==> src/rtl/seq_div_sgn.sv <==
// seq_div_sgn: multi-cycle restoring divider that produces one quotient bit per clock.
// Requests and results both use valid/ready handshakes. Each request can be unsigned or
// signed (two's complement). Divide-by-zero and signed overflow (MIN / -1) are flagged.
//
// Build option: define DIV_SIGNED_EN to honour sgn. When it is undefined, every request
// is unsigned, ovf is tied to 0, and the latency does not change.
//
// Ports:
//   clk, reset          rising-edge clock; asynchronous, active-high reset
//   in_valid/in_ready   request handshake; in_ready is high only in idle
//   sgn, dvnd, dvsr     request mode and operands, sampled on accept
//   out_valid/out_ready result handshake; the result is held until out_ready
//   quo, rmd            quotient (rounded toward zero), remainder (takes the dividend sign)
//   dbz, ovf            divide-by-zero and signed-overflow flags, valid with out_valid
module seq_div_sgn #(
  parameter int unsigned W = 16
) (
  input  logic         clk,
  input  logic         reset,
  input  logic         in_valid,
  output logic         in_ready,
  input  logic         sgn,
  input  logic [W-1:0] dvnd,
  input  logic [W-1:0] dvsr,
  output logic         out_valid,
  input  logic         out_ready,
  output logic [W-1:0] quo,
  output logic [W-1:0] rmd,
  output logic         dbz,
  output logic         ovf
);

  localparam int unsigned CW = $clog2(W) + 1;
  localparam logic [W-1:0] Ones = '1;
  localparam logic [W-1:0] Min  = {1'b1, {(W-1){1'b0}}};

  typedef enum logic [2:0] {StIdle, StPrep, StOp, StFix, StDone} state_e;

  state_e         state_q, state_d;
  logic [W-1:0]   a_q, a_d, b_q, b_d;
  logic [W-1:0]   rh_q, rh_d, rl_q, rl_d, d_q, d_d;
  logic [W-1:0]   quo_q, quo_d, rmd_q, rmd_d;
  logic [CW-1:0]  cnt_q, cnt_d;
  logic           qneg_q, qneg_d, rneg_q, rneg_d;
  logic           zdet_q, zdet_d, odet_q, odet_d;
  logic           dbz_q, dbz_d, ovf_q, ovf_d;

  // Operand conditioning for the prep state
  logic           a_neg, b_neg, ovf_det;
  logic [W-1:0]   abs_a, abs_b;

`ifdef DIV_SIGNED_EN
  logic sgn_q, sgn_d;
  assign a_neg   = sgn_q & a_q[W-1];
  assign b_neg   = sgn_q & b_q[W-1];
  assign abs_a   = a_neg ? (W'(0) - a_q) : a_q;
  assign abs_b   = b_neg ? (W'(0) - b_q) : b_q;
  assign ovf_det = sgn_q & (a_q == Min) & (b_q == Ones);
`else
  logic unused_sgn;
  assign unused_sgn = sgn;
  assign a_neg      = 1'b0;
  assign b_neg      = 1'b0;
  assign abs_a      = a_q;
  assign abs_b      = b_q;
  assign ovf_det    = 1'b0;
`endif

  // One restoring step: shift {rh,rl} left, and subtract when the partial remainder fits
  logic [W:0]   rh_sh;
  logic         q_bit;
  logic [W-1:0] rh_sub;
  assign rh_sh  = {rh_q, rl_q[W-1]};
  assign q_bit  = rh_sh >= {1'b0, d_q};
  // rh_sh - d_q is always below 2^W when q_bit is set, so W bits hold the result
  assign rh_sub = rh_sh[W-1:0] - d_q;

  always_comb begin
    state_d = state_q;
    a_d     = a_q;
    b_d     = b_q;
    rh_d    = rh_q;
    rl_d    = rl_q;
    d_d     = d_q;
    quo_d   = quo_q;
    rmd_d   = rmd_q;
    cnt_d   = cnt_q;
    qneg_d  = qneg_q;
    rneg_d  = rneg_q;
    zdet_d  = zdet_q;
    odet_d  = odet_q;
    dbz_d   = dbz_q;
    ovf_d   = ovf_q;
`ifdef DIV_SIGNED_EN
    sgn_d   = sgn_q;
`endif
    unique case (state_q)
      StIdle: begin
        if (in_valid) begin
          a_d     = dvnd;
          b_d     = dvsr;
`ifdef DIV_SIGNED_EN
          sgn_d   = sgn;
`endif
          state_d = StPrep;
        end
      end
      StPrep: begin
        rh_d    = '0;
        rl_d    = abs_a;
        d_d     = abs_b;
        qneg_d  = a_neg ^ b_neg;
        rneg_d  = a_neg;
        zdet_d  = (b_q == '0);
        odet_d  = ovf_det;
        cnt_d   = CW'(W);
        // A divide-by-zero skips the iterations and is resolved in the fix state
        state_d = (b_q == '0) ? StFix : StOp;
      end
      StOp: begin
        rh_d  = q_bit ? rh_sub : rh_sh[W-1:0];
        rl_d  = {rl_q[W-2:0], q_bit};
        cnt_d = cnt_q - CW'(1);
        if (cnt_q == CW'(1)) state_d = StFix;
      end
      StFix: begin
        if (zdet_q) begin
          quo_d = Ones;
          rmd_d = a_q;
          dbz_d = 1'b1;
          ovf_d = 1'b0;
        end else begin
          // MIN / -1 wraps back to MIN on its own here; only the flag is extra
          quo_d = qneg_q ? (W'(0) - rl_q) : rl_q;
          rmd_d = rneg_q ? (W'(0) - rh_q) : rh_q;
          dbz_d = 1'b0;
          ovf_d = odet_q;
        end
        state_d = StDone;
      end
      StDone: begin
        if (out_ready) state_d = StIdle;
      end
      default: state_d = StIdle;
    endcase
  end

  always_ff @(posedge clk or posedge reset) begin
    if (reset) begin
      state_q <= StIdle;
      a_q     <= '0;
      b_q     <= '0;
      rh_q    <= '0;
      rl_q    <= '0;
      d_q     <= '0;
      quo_q   <= '0;
      rmd_q   <= '0;
      cnt_q   <= '0;
      qneg_q  <= 1'b0;
      rneg_q  <= 1'b0;
      zdet_q  <= 1'b0;
      odet_q  <= 1'b0;
      dbz_q   <= 1'b0;
      ovf_q   <= 1'b0;
`ifdef DIV_SIGNED_EN
      sgn_q   <= 1'b0;
`endif
    end else begin
      state_q <= state_d;
      a_q     <= a_d;
      b_q     <= b_d;
      rh_q    <= rh_d;
      rl_q    <= rl_d;
      d_q     <= d_d;
      quo_q   <= quo_d;
      rmd_q   <= rmd_d;
      cnt_q   <= cnt_d;
      qneg_q  <= qneg_d;
      rneg_q  <= rneg_d;
      zdet_q  <= zdet_d;
      odet_q  <= odet_d;
      dbz_q   <= dbz_d;
      ovf_q   <= ovf_d;
`ifdef DIV_SIGNED_EN
      sgn_q   <= sgn_d;
`endif
    end
  end

  assign in_ready  = (state_q == StIdle);
  assign out_valid = (state_q == StDone);
  assign quo       = quo_q;
  assign rmd       = rmd_q;
  assign dbz       = dbz_q;
  assign ovf       = ovf_q;

endmodule

==> config.mk <==
export PLATFORM = asap7
export DESIGN_NAME = seq_div_sgn
export DESIGN_NICKNAME = d
export VERILOG_FILES = /design/src/rtl/seq_div_sgn.sv
export SDC_FILE = /design/constraint.sdc
export NUM_CORES = 1
export LEC_CHECK = 0
export BUFFER_PORTS_ARGS = -buffer_cell BUFx3_ASAP7_75t_R
export CORE_ASPECT_RATIO = 1.1
export CORE_UTILIZATION = 60
export CORNER = TC
export DETAILED_ROUTE_END_ITERATION = 8
export PLACE_DENSITY_LB_ADDON = 0.05
export SLEW_MARGIN = 30
export SYNTH_ARGS = -nofsm -noshare
export SYNTH_HDL_FRONTEND = slang
export SYNTH_SLANG_ARGS = --single-unit
==> constraint.sdc <==
# times in ps, capacitances in fF
create_clock -name clk -period 770 [get_ports clk]
set_clock_uncertainty 5 [all_clocks]
set_input_delay 154 -clock clk [delete_from_list [all_inputs] [get_ports clk]]
set_output_delay 154 -clock clk [all_outputs]
set_load 10 [all_outputs]
Word-level counts from Yosys, hierarchy flattened
Index checks and enable logic that the tools add are counted.
Word-level totals
  register bits: 122
  bits in latches: 0
  bits in writable memories: 0
  memory bits (read-only): 0
  bits of input ports: 37
  output and inout bits: 36
  word-level logic and storage cells: 39
  memories: 0
Operators by class
  add/sub/neg operators: 2
  multiply operators: 0
  divide/modulo/power cells: 0
  magnitude comparators: 1
  equality and inequality tests: 8
  shift-type cells: 0
  muxes and demuxes: 12
  bitwise operators: 0
  reductions and logical operators: 5
Operator list (number)
  $pmux W16 S2: 2
  $mux W16: 3
  $ge A17 B16 Y1: 1
  $logic_not A16 Y1: 1
  $sub A16 B16 Y16: 1
  $pmux W3 S5: 1
  $pmux W5 S2: 1
  $mux W3: 3
  $eq A3 B2 Y1 const B: 2
  $eq A5 B1 Y1 const B: 1
  $sub A5 B1 Y5 const B: 1
  $ne A2 B2 Y1 const B: 2
  $eq A3 B1 Y1 const B: 1
  $eq A3 B3 Y1 const B: 1
  $logic_not A3 Y1: 1
  $reduce_and A3 Y1: 1
  $mux W1: 2
  $ne A2 B1 Y1 const B: 1
  $reduce_and A2 Y1: 1
  $reduce_bool A2 Y1: 1

Longest topological paths before layout
Gate-level depths: netlist (run 1).
  word-level depth: 3
  depth in mapped cells: 11

Worst setup path before layout (run 1)
No wires, ideal clock.
  kind: flip-flop to flip-flop
  from: register rl_q[15]
  to: register rh_q[14]
  arrival time: 377.6 ps
  slack: 378.7 ps
  cell stages (with the launch flop): 11
  path buffers: 0
  path through: DFFASRHQNx1 AND2x2 FAx1 MAJx2 MAJx2 AO21x1 AND4x1 OA211x2 NOR3x1 OR4x1 AO32x1
Between the ends
  word-level cells in the longest chain between the ends: 3
Ends and longest elaborated chain
  start, declared: line 41  | logic [W-1:0] rh_q, rh_d, rl_q, rl_d, d_q, d_d;
  start signal, assigned: line 173  | rl_q <= rl_d;
  $sub A16 B16 Y16 / $ge A17 B16 Y1 (equally long branches): line 76, 74
  $mux W16 *: line 121  | rh_d = q_bit ? rh_sub : rh_sh[W-1:0];
  $pmux W16 S2 *: line 97  | unique case (state_q)
  end signal, assigned: line 172  | rh_q <= rh_d;
  end, declared: line 41
Every way passes the cells marked *; elsewhere a longest branch is shown, timed or not.
A chain may end at the register's enable or synchronous reset.

Worst setup path in the final report (run 1)
  from: register d_q[7]
  to: register rh_q[14]
Between the ends
  word-level cells in the longest chain between the ends: 3
Ends and longest elaborated chain
  start, declared: line 41
  start signal, assigned: line 155  | d_q <= '0;
  start signal, assigned: line 174  | d_q <= d_d;
  $sub A16 B16 Y16 / $ge A17 B16 Y1 (equally long branches): line 76, 74
  $mux W16 *: line 121
  $pmux W16 S2 *: line 97
Marked as above.

==> results of run 1 <==
sequential cells by signal, summed over array words and instances, names as in the netlist:
| register | flops |
|---|---|
| state_q | 3 |
| rmd | 16 |
| a_q | 16 |
| abs_b | 16 |
| dbz | 1 |
| zdet_q | 1 |
| d_q | 16 |
| rh_q | 16 |
| quo | 16 |
| cnt_q | 5 |
| rl_q | 16 |
metrics by stage:
step,worst slack (ps),hold WS (ps)
after global routing,283,53.6
after CTS,300,52.7
after global placement,308,52.9
after detailed placement,306,53.1
after floorplan,283,51.1
final,299,52.5
routing by layer:
metal	part of all wire (%)	GRT usage, %	vias up	wire length, um
M3	51	22.7	424	961
M6	0	0	0	0
M1	-	-	2408	-
M7	0	0	-	0
M5	2.5	2.99	0	46
M4	11	2.79	50	204
M2	35	26.0	3672	660
cell usage in the layout, fill, tap and decap left out, drive strengths merged, types with 4 or more instances in the layout:
cell	instances
AND2	25
AO32	13
OA22	15
OAI21	20
AO221	4
OA211	25
AND4	5
NOR2	5
OR3	9
NAND3	8
TIEHI	122
MAJ	4
AOI21	28
AND3	30
XOR2	6
INV	75
DFFASRHQN	122
AO21	42
AO22	9
OA21	48
NAND2	67
BUF	106
OR2	6
XNOR2	20
critical path: stages (launching register included):
cell and delay [ps]:
DFFASRHQNx1 82, XNOR2x2 42, AND2x2 29, AND4x1 32, AOI211x1 15, OAI21x1 20, AO221x1 65, BUFx3 57
INVx1 38, OR4x1 42, AO32x1 30
synthesized netlist by cell type, drive strengths merged:
cell type,number
OAI21,20
MAJ,4
AO32,13
TIELO,1
TIEHI,1
AND2,25
NOR2,5
AO21,42
BUF,37
FA,1
AOI22,1
AND4,5
OR2,6
AND5,2
AO31,1
OAI22,2
INV,67
AOI211,2
XOR2,6
AO221,4
NAND2,67
DFFASRHQN,122
OA211,25
AOI21,28
OA21,48
AND3,30
AO22,9
OA22,15
OR4,2
NAND3,8
NOR3,1
OR3,9
XNOR2,20
final timing paths:
| check | start | cells after the start | endpoint |
|---|---|---|---|
| hold / removal | quo[6] | 1 | quo[6] |
| min in group asynchronous | reset | 2 | dbz |
| setup reg to reg | d_q[7] | 10 | rh_q[14] |
| hold reg to reg | quo[6] | 1 | quo[6] |
| max in group asynchronous | reset | 4 | state_q[0] |
| setup / recovery | d_q[7] | 10 | rh_q[14] |
power breakdown:
group          switching, mW  internal (mW)
clock                 0.0794          0.122
combinational          0.332          0.247
sequential            0.0925          0.309
total                  0.504          0.677
logic make-up after synthesis:
kind of cell             Yosys count  synth area share (%)
AO/OA/AOI/OAI                    210                  24.7
XOR/XNOR                          26                  4.37
adder cells (fa/ha/maj)            5                 0.764
buffers and inverters            104                  6.08
flip-flops                       122                  48.5
other                              2                0.0917
AND/OR/NAND/NOR                  160                  15.5
final cells by class:
type / instances / area, um^2 / area share [%]
clock buffer: 24 / 4.45 / 3.91
clock inverter: 8 / 0.700 / 0.615
inverter: 67 / 3.02 / 2.65
multi-input combinational: 401 / 43.3 / 38.1
sequential: 122 / 46.2 / 40.7
tap: 96 / 2.80 / 2.46
tie: 123 / 5.38 / 4.73
timing repair buffer: 82 / 7.87 / 6.92
==> metrics.txt, run 1 <==
synth warn 1; Initial DRT Pass Iterations 4; CP startpoint kind flop; CTS tree built; worst slew pin tran 208 ps; crit path time final 471 ps; FP Rows 48; worst skew pair latency 83 ps; Tot Pwr 1.18 mW; VDD IR-drop max 0.00270 V; nets 852; number of synthesized register bits 122; hold-fix buffers at CTS 0; share of cells above drive strength 1 32.4%; placed inst area 108 um^2; RSZ-0062 raised after global routing false; final hold violation count 0; placed cells 889; Final ANT Viol Nets 0; largest net degree at the start of global routing 65; WL per Instance 2.03 um; proportion of synthesized chip area in sequential cells 48.5%; crit end category flop; area grow syn2layout 19.2%; fin crit share 61.2%; crit path kind flop to flop; # setup viols final 0; HP Class flop to flop; total of max-cap violations 0; Max Slew Vio Count 0; Synth cell types 37; final cell count without fillers 923; Vias/cell 7.10; Final TNS setup 0 ps; Total GRT Usage 11.1%; Max transition margin 35.2%; starting density of the core 61.4%; post-CTS sizing 0; GPL Wtd Cong 0.553; Fill cells 802; setup bufs post-CTS 0; Port Buffers 70; # diodes 0; Reg2Reg Setup Slack 299 ps; via count 6554; syn avg cell area 0.152 um^2; Clock Tree Buf Depth 2; hpwl dp 1.35 mm; I/O pins 73; grt total ovfl 0; outcome finished, final reports clean; synthesized instance count 629; Die W 14.0 um; CTS H-tree depth 4; Util after Layout 73.2%; Worst Path Required 839 ps; Syn Std Cell Area 95.4 um^2; CTS sink cnt 122; area share of the largest cell type after synthesis 48.5%; Post-Route WL 1.87 mm; die height 15.2 um; cts bufs inserted 17; area leader, netlist DFFASRHQNx1; P_leak 83.4 nW; number of global-route vias before repair 6046; CP arrival 540 ps; Crit Path Max Fanout 19; Die ar. 214 um^2; root buf cell BUFx4; Power per Cell Area 10400 mW/mm^2; Max Fclk 2.12 GHz; post-route cell area 114 um^2; CTS clock-pin slew for the worst setup and hold paths 14 ps; 1st-iter DRT viols 210; global-route wire length before repair 3.04 mm; synth top area cells DFFASRHQNx1 (48%), NAND2x1 (6.1%), OA21x2 (5.1%); # DRC 0; CORE AREA 155 um^2
Power figures use the tool's default switching activity.
==> run 2, diff against run 1 <==
==> constraint.sdc (replaced) <==
# times in ps, capacitances in fF
create_clock -name clk -period 443 [get_ports clk]
set_clock_uncertainty 5 [all_clocks]
set_input_delay 88.6 -clock clk [delete_from_list [all_inputs] [get_ports clk]]
set_output_delay 88.6 -clock clk [all_outputs]
set_load 10 [all_outputs]
==> run 2 against run 1 <==
Net effect:
- flip-flop and latch count unchanged
- register-to-register slack got worse by 280 ps
- clock power increased by 67%
- sequential share of layout area about the same
- fmax increased by 12%
- utilization increased by 0.066 points
- hold slack got worse by 40 ps
- largest power group unchanged
==> metrics.txt, run 2 (synthesis gave the netlist of run 1 again) <==
CTS clock-pin slew for the worst setup and hold paths 15 ps; hold-fix buffers at CTS 0; final hold violation count 0; Die W 14.0 um; CTS tree built; most frequent cells in the layout DFFASRHQNx1 (122), TIEHIx1 (122), BUFx3 (87); number of global-route vias before repair 6124; WL per Instance 2.07 um; total of max-cap violations 0; crit end category flop; Max Fclk 2.38 GHz; Power per Cell Area 18000 mW/mm^2; RSZ-0062 raised after global routing false; 1st-iter DRT viols 166; fin crit share 94.8%; GPL Wtd Cong 0.568; Total GRT Usage 11.5%; # DRC 0; post-CTS sizing 0; worst slew pin tran 209 ps; Max transition margin 34.6%; share of cells above drive strength 1 33.1%; crit path time final 420 ps; VDD IR-drop max 0.00443 V; area grow syn2layout 19.3%; I/O pins 73; Worst Path Required 513 ps; die height 15.2 um; Clock Tree Buf Depth 2; Die ar. 214 um^2; grt total ovfl 0; starting density of the core 61.4%; M3 wire len 981 um; M4 wire len 232 um; largest net degree at the start of global routing 61; Crit. Startpoint d_q[0]; crit path kind flop to flop; Routed M2 length 663 um; Vias/cell 7.30; Crit Path Max Fanout 4; CP arrival 489 ps; Port Buffers 70; HP Class input pin to asynchronous set/reset pin; worst reg2reg path startpoint d_q[0]; # diodes 0; CTS H-tree depth 4; placed inst area 109 um^2; Initial DRT Pass Iterations 3; Final ANT Viol Nets 0; nets 860; post-route cell area 114 um^2; setup bufs post-CTS 0; Post-Route WL 1.92 mm; CP startpoint kind flop; worst skew pair latency 84 ps; FP Rows 48; root buf cell BUFx4; cts bufs inserted 17; # setup viols final 0; hpwl dp 1.39 mm; Final TNS setup 0 ps; CTS sink cnt 122; outcome finished, final reports clean; CORE AREA 155 um^2; via count 6796; global-route wire length before repair 3.11 mm; P_leak 83.4 nW; Max Slew Vio Count 0
-- run 2: cell types whose count changed in the layout (fill, tap and decap cells not counted), sizes merged --
cell,before,now
BUF,106,113
INV,75,76
-- run 2: power breakdown --
part           switching (mW)  leakage [nW]  internal [mW]
clock                   0.140          6.87          0.196
sequential              0.154          21.3          0.536
combinational           0.589          55.2          0.434
-- run 2: final timing paths --
kind | end | slack (ps) | depth (start not counted)
setup / recovery | rh_q[14] | 23 | 11
hold / removal | quo[3] | 12 | 2
setup reg to reg | rh_q[14] | 23 | 11
hold reg to reg | quo[4] | 52 | 1
max in group asynchronous | rh_q[2] | 285 | 4
min in group clk | a_q[3] | 21 | 2
-- run 2: worst max-delay path: stages, from the launching register on --
cell and delay (ps):
DFFASRHQNx1 69, INVx1 21, AND2x2 26, FAx1 25, MAJx2 37, MAJx2 33
AO21x1 30, AND4x1 27, OA211x2 41, OA21x2 28, OR4x1 37, AO32x1 31
-- run 2: stage by stage --
| stage | cells | hold WS [ps] | util, % | setup slack (ps) | total power, mW |
|---|---|---|---|---|---|
| floorplan | 750 | 51.1 | - | 21.9 | 1.55 |
| global route | 931 | 10.4 | 73.3 | 11.0 | 2.11 |
| detailed placement | 898 | 53.0 | 69.9 | 31.1 | 1.71 |
| global placement | 898 | 52.9 | 69.9 | 36.7 | 1.69 |
| CTS | 930 | 19.7 | 73.1 | 25.9 | 2.05 |
| finish | 931 | 12.3 | 73.3 | 23.1 | 2.05 |
-- run 2: cell type report --
class	instances	area, um^2
timing repair buffer	90	8.22
multi-input combinational	401	43.3
fill	781	41.5
tie	123	5.38
inverter	67	3.02
clock buffer	23	4.11
sequential	122	46.2
clock inverter	9	0.787
tap	96	2.80
-- run 2: routing by layer --
layer / vias up / part of all wire [%] / track usage [%]
M7: - / 0 / 0
M6: 0 / 0 / 0
M5: 0 / 2.4 / 2.97
M4: 50 / 12 / 3.07
M3: 505 / 51 / 22.9
M2: 3817 / 34 / 27.5
M1: 2424 / - / -
==> run 3, diff against run 2 <==
--- a/config.mk
+++ b/config.mk
@@ -11,6 +11,8 @@
 export CORNER = TC
 export DETAILED_ROUTE_END_ITERATION = 8
 export PLACE_DENSITY_LB_ADDON = 0.05
+export RECOVER_POWER = 50
+export REMOVE_ABC_BUFFERS = 1
 export SLEW_MARGIN = 30
 export SYNTH_ARGS = -nofsm -noshare
 export SYNTH_HDL_FRONTEND = slang
==> constraint.sdc (replaced) <==
# times in ps, capacitances in fF
create_clock -name clk -period 480 [get_ports clk]
set_clock_uncertainty 5 [all_clocks]
set_input_delay 96 -clock clk [delete_from_list [all_inputs] [get_ports clk]]
set_output_delay 96 -clock clk [all_outputs]
set_load 10 [all_outputs]
==> run 3 against run 2 <==
Net effect:
- the run now ends with capacitance limit, slew limit unresolved
- hold slack better by 14 ps
- routed wire length fell by 5.4%
- first-iteration DRC count shrank 19%
- sequential power is 7.5% lower
- clock-buffer cell count unchanged
- power fell by 7.5%
- final area decreased by 0.19%
- clock power down 4%
- non-clock buffer count fell by 2
- critical endpoint unchanged
- largest cell class unchanged
- largest power group unchanged
==> metrics.txt, run 3 (synthesis gave the netlist of run 1 again) <==
P_sw 0.805 mW; Fill cells 833; largest net degree at the start of global routing 61; Die ar. 214 um^2; failing checks capacitance limit, slew limit; Vias/cell 7.01; crit path time final 418 ps; setup bufs post-CTS 0; # diodes 0; nets 858; top routing layer used M5; Total GRT Usage 10.8%; fin crit share 87.1%; worst skew pair latency 85 ps; HP Class input pin to flop; P_leak 83.2 nW; Max transition margin -69.2%; GPL Wtd Cong 0.552; CP startpoint kind flop; VDD IR-drop max 0.00388 V; CP peak stage delay 68 ps; area grow syn2layout 19.1%; I/O pins 73; CTS clock-pin slew for the worst setup and hold paths 16 ps; Routed M2 length 624 um; Clock power frac 17.0%; WP buf/inv 1; CTS H-tree depth 4; FP Rows 48; placed cells 891; CORE AREA 155 um^2; Die W 14.0 um; crit end category flop; crit path kind flop to flop; CTS sink cnt 122; CP arrival 488 ps; Crit-path slowest cell DFFASRHQNx1; total of max-cap violations 1; CTS tree built; Port Buffers 70; sequential share of power 33.7%; Max Fclk 2.39 GHz; Clock Tree Buf Depth 2; Final ANT Viol Nets 0; via count 6513; outcome finished, violations left; Final TNS setup 0 ps; final hold violation count 0; hpwl dp 1.30 mm; hold slack 26.5 ps; 1st-iter DRT viols 135; Crit Path Max Fanout 4; Net Sw Frac 42.5%; Worst path most repeated cell MAJx2; Int Pwr 1.09 mW; grt total ovfl 0; combinational group share of total power 49.3%; Initial DRT Pass Iterations 4; root buf cell BUFx4; number of global-route vias before repair 6187; Post-Route WL 1.82 mm; die height 15.2 um; most frequent cells in the layout DFFASRHQNx1 (122), TIEHIx1 (122), BUFx3 (77); # DRC 0; cts bufs inserted 17; Crit path max-delay family compound AO/OA/AOI/OAI gates; crit-path cells INVx1 -> AND2x2 -> FAx1 -> MAJx2 -> MAJx2 -> AO21x1 -> AND4x1 -> OA211x2 -> OA21x2 -> OR4x1 -> AO32x1; Power per Cell Area 16700 mW/mm^2; post-CTS sizing 0; share of cells above drive strength 1 32.7%; RSZ-0062 raised after global routing false; # setup viols final 0; hold-fix buffers at CTS 0; WL per Instance 1.96 um; final cell count without fillers 929; M4 wire len 167 um; Max Slew Vio Count 61; M3 wire len 978 um; starting density of the core 61.4%; global-route wire length before repair 2.96 mm; Worst Path Required 550 ps; worst slew pin tran 542 ps
## run 3: area by class of cell
cell class | instances | area, um^2 | share of cell area [%]
clock inverter | 9 | 0.714 | 0.629
timing repair buffer | 88 | 7.83 | 6.89
clock buffer | 23 | 4.40 | 3.87
inverter | 67 | 2.97 | 2.62
tie | 123 | 5.38 | 4.73
tap | 96 | 2.80 | 2.46
multi-input combinational | 401 | 43.3 | 38.1
sequential | 122 | 46.2 | 40.7
## run 3: worst register-to-register path: cells and delay by family (launching register included)
kind                       cells  stage delay (ps)
and+or+nand+nor                3               91
AOI/OAI and AO/OA              4              130
buffers and inverters          1               22
adders and majority gates      3               93
DFF                            1               68
## run 3: worst paths after layout
check / cells past startpoint / slack (ps) / to / from
worst max-delay path: 11 / 62 / rh_q[14] / d_q[0]
worst min-delay path: 2 / 27 / abs_b[11] / dvsr[11]
worst max register to register: 11 / 62 / rh_q[14] / d_q[0]
worst min register to register: 1 / 52 / quo[13] / quo[13]
max in group asynchronous: 3 / 97 / a_q[9] / reset
min in group asynchronous: 2 / 138 / d_q[2] / reset
## run 3: power groups by stage
stage               sequential (mW)  clock, mW  combinational (mW)
CTS                           0.638      0.324               0.927
global placement              0.640          0               0.907
global route                  0.649      0.335               0.972
floorplan                     0.625          0               0.772
finish                        0.639      0.322               0.936
detailed placement            0.644          0               0.923
## run 3: layer usage
layer	vias up	GRT usage, %
M5	0	3.22
M7	-	0
M2	3682	23.0
M4	52	3.33
M6	0	0
M3	359	23.4
M1	2420	-
## run 3: per-stage QoR
step	worst slack (ps)	power, mW	utilization (%)	area [um^2]
after floorplan	17.1	1.40	-	97.9
after detailed placement	69.3	1.57	69.5	108
after global placement	74.3	1.55	69.5	108
after global routing	51.4	1.96	73.1	114
final	62.0	1.90	73.1	114
after CTS	64.0	1.89	72.8	113
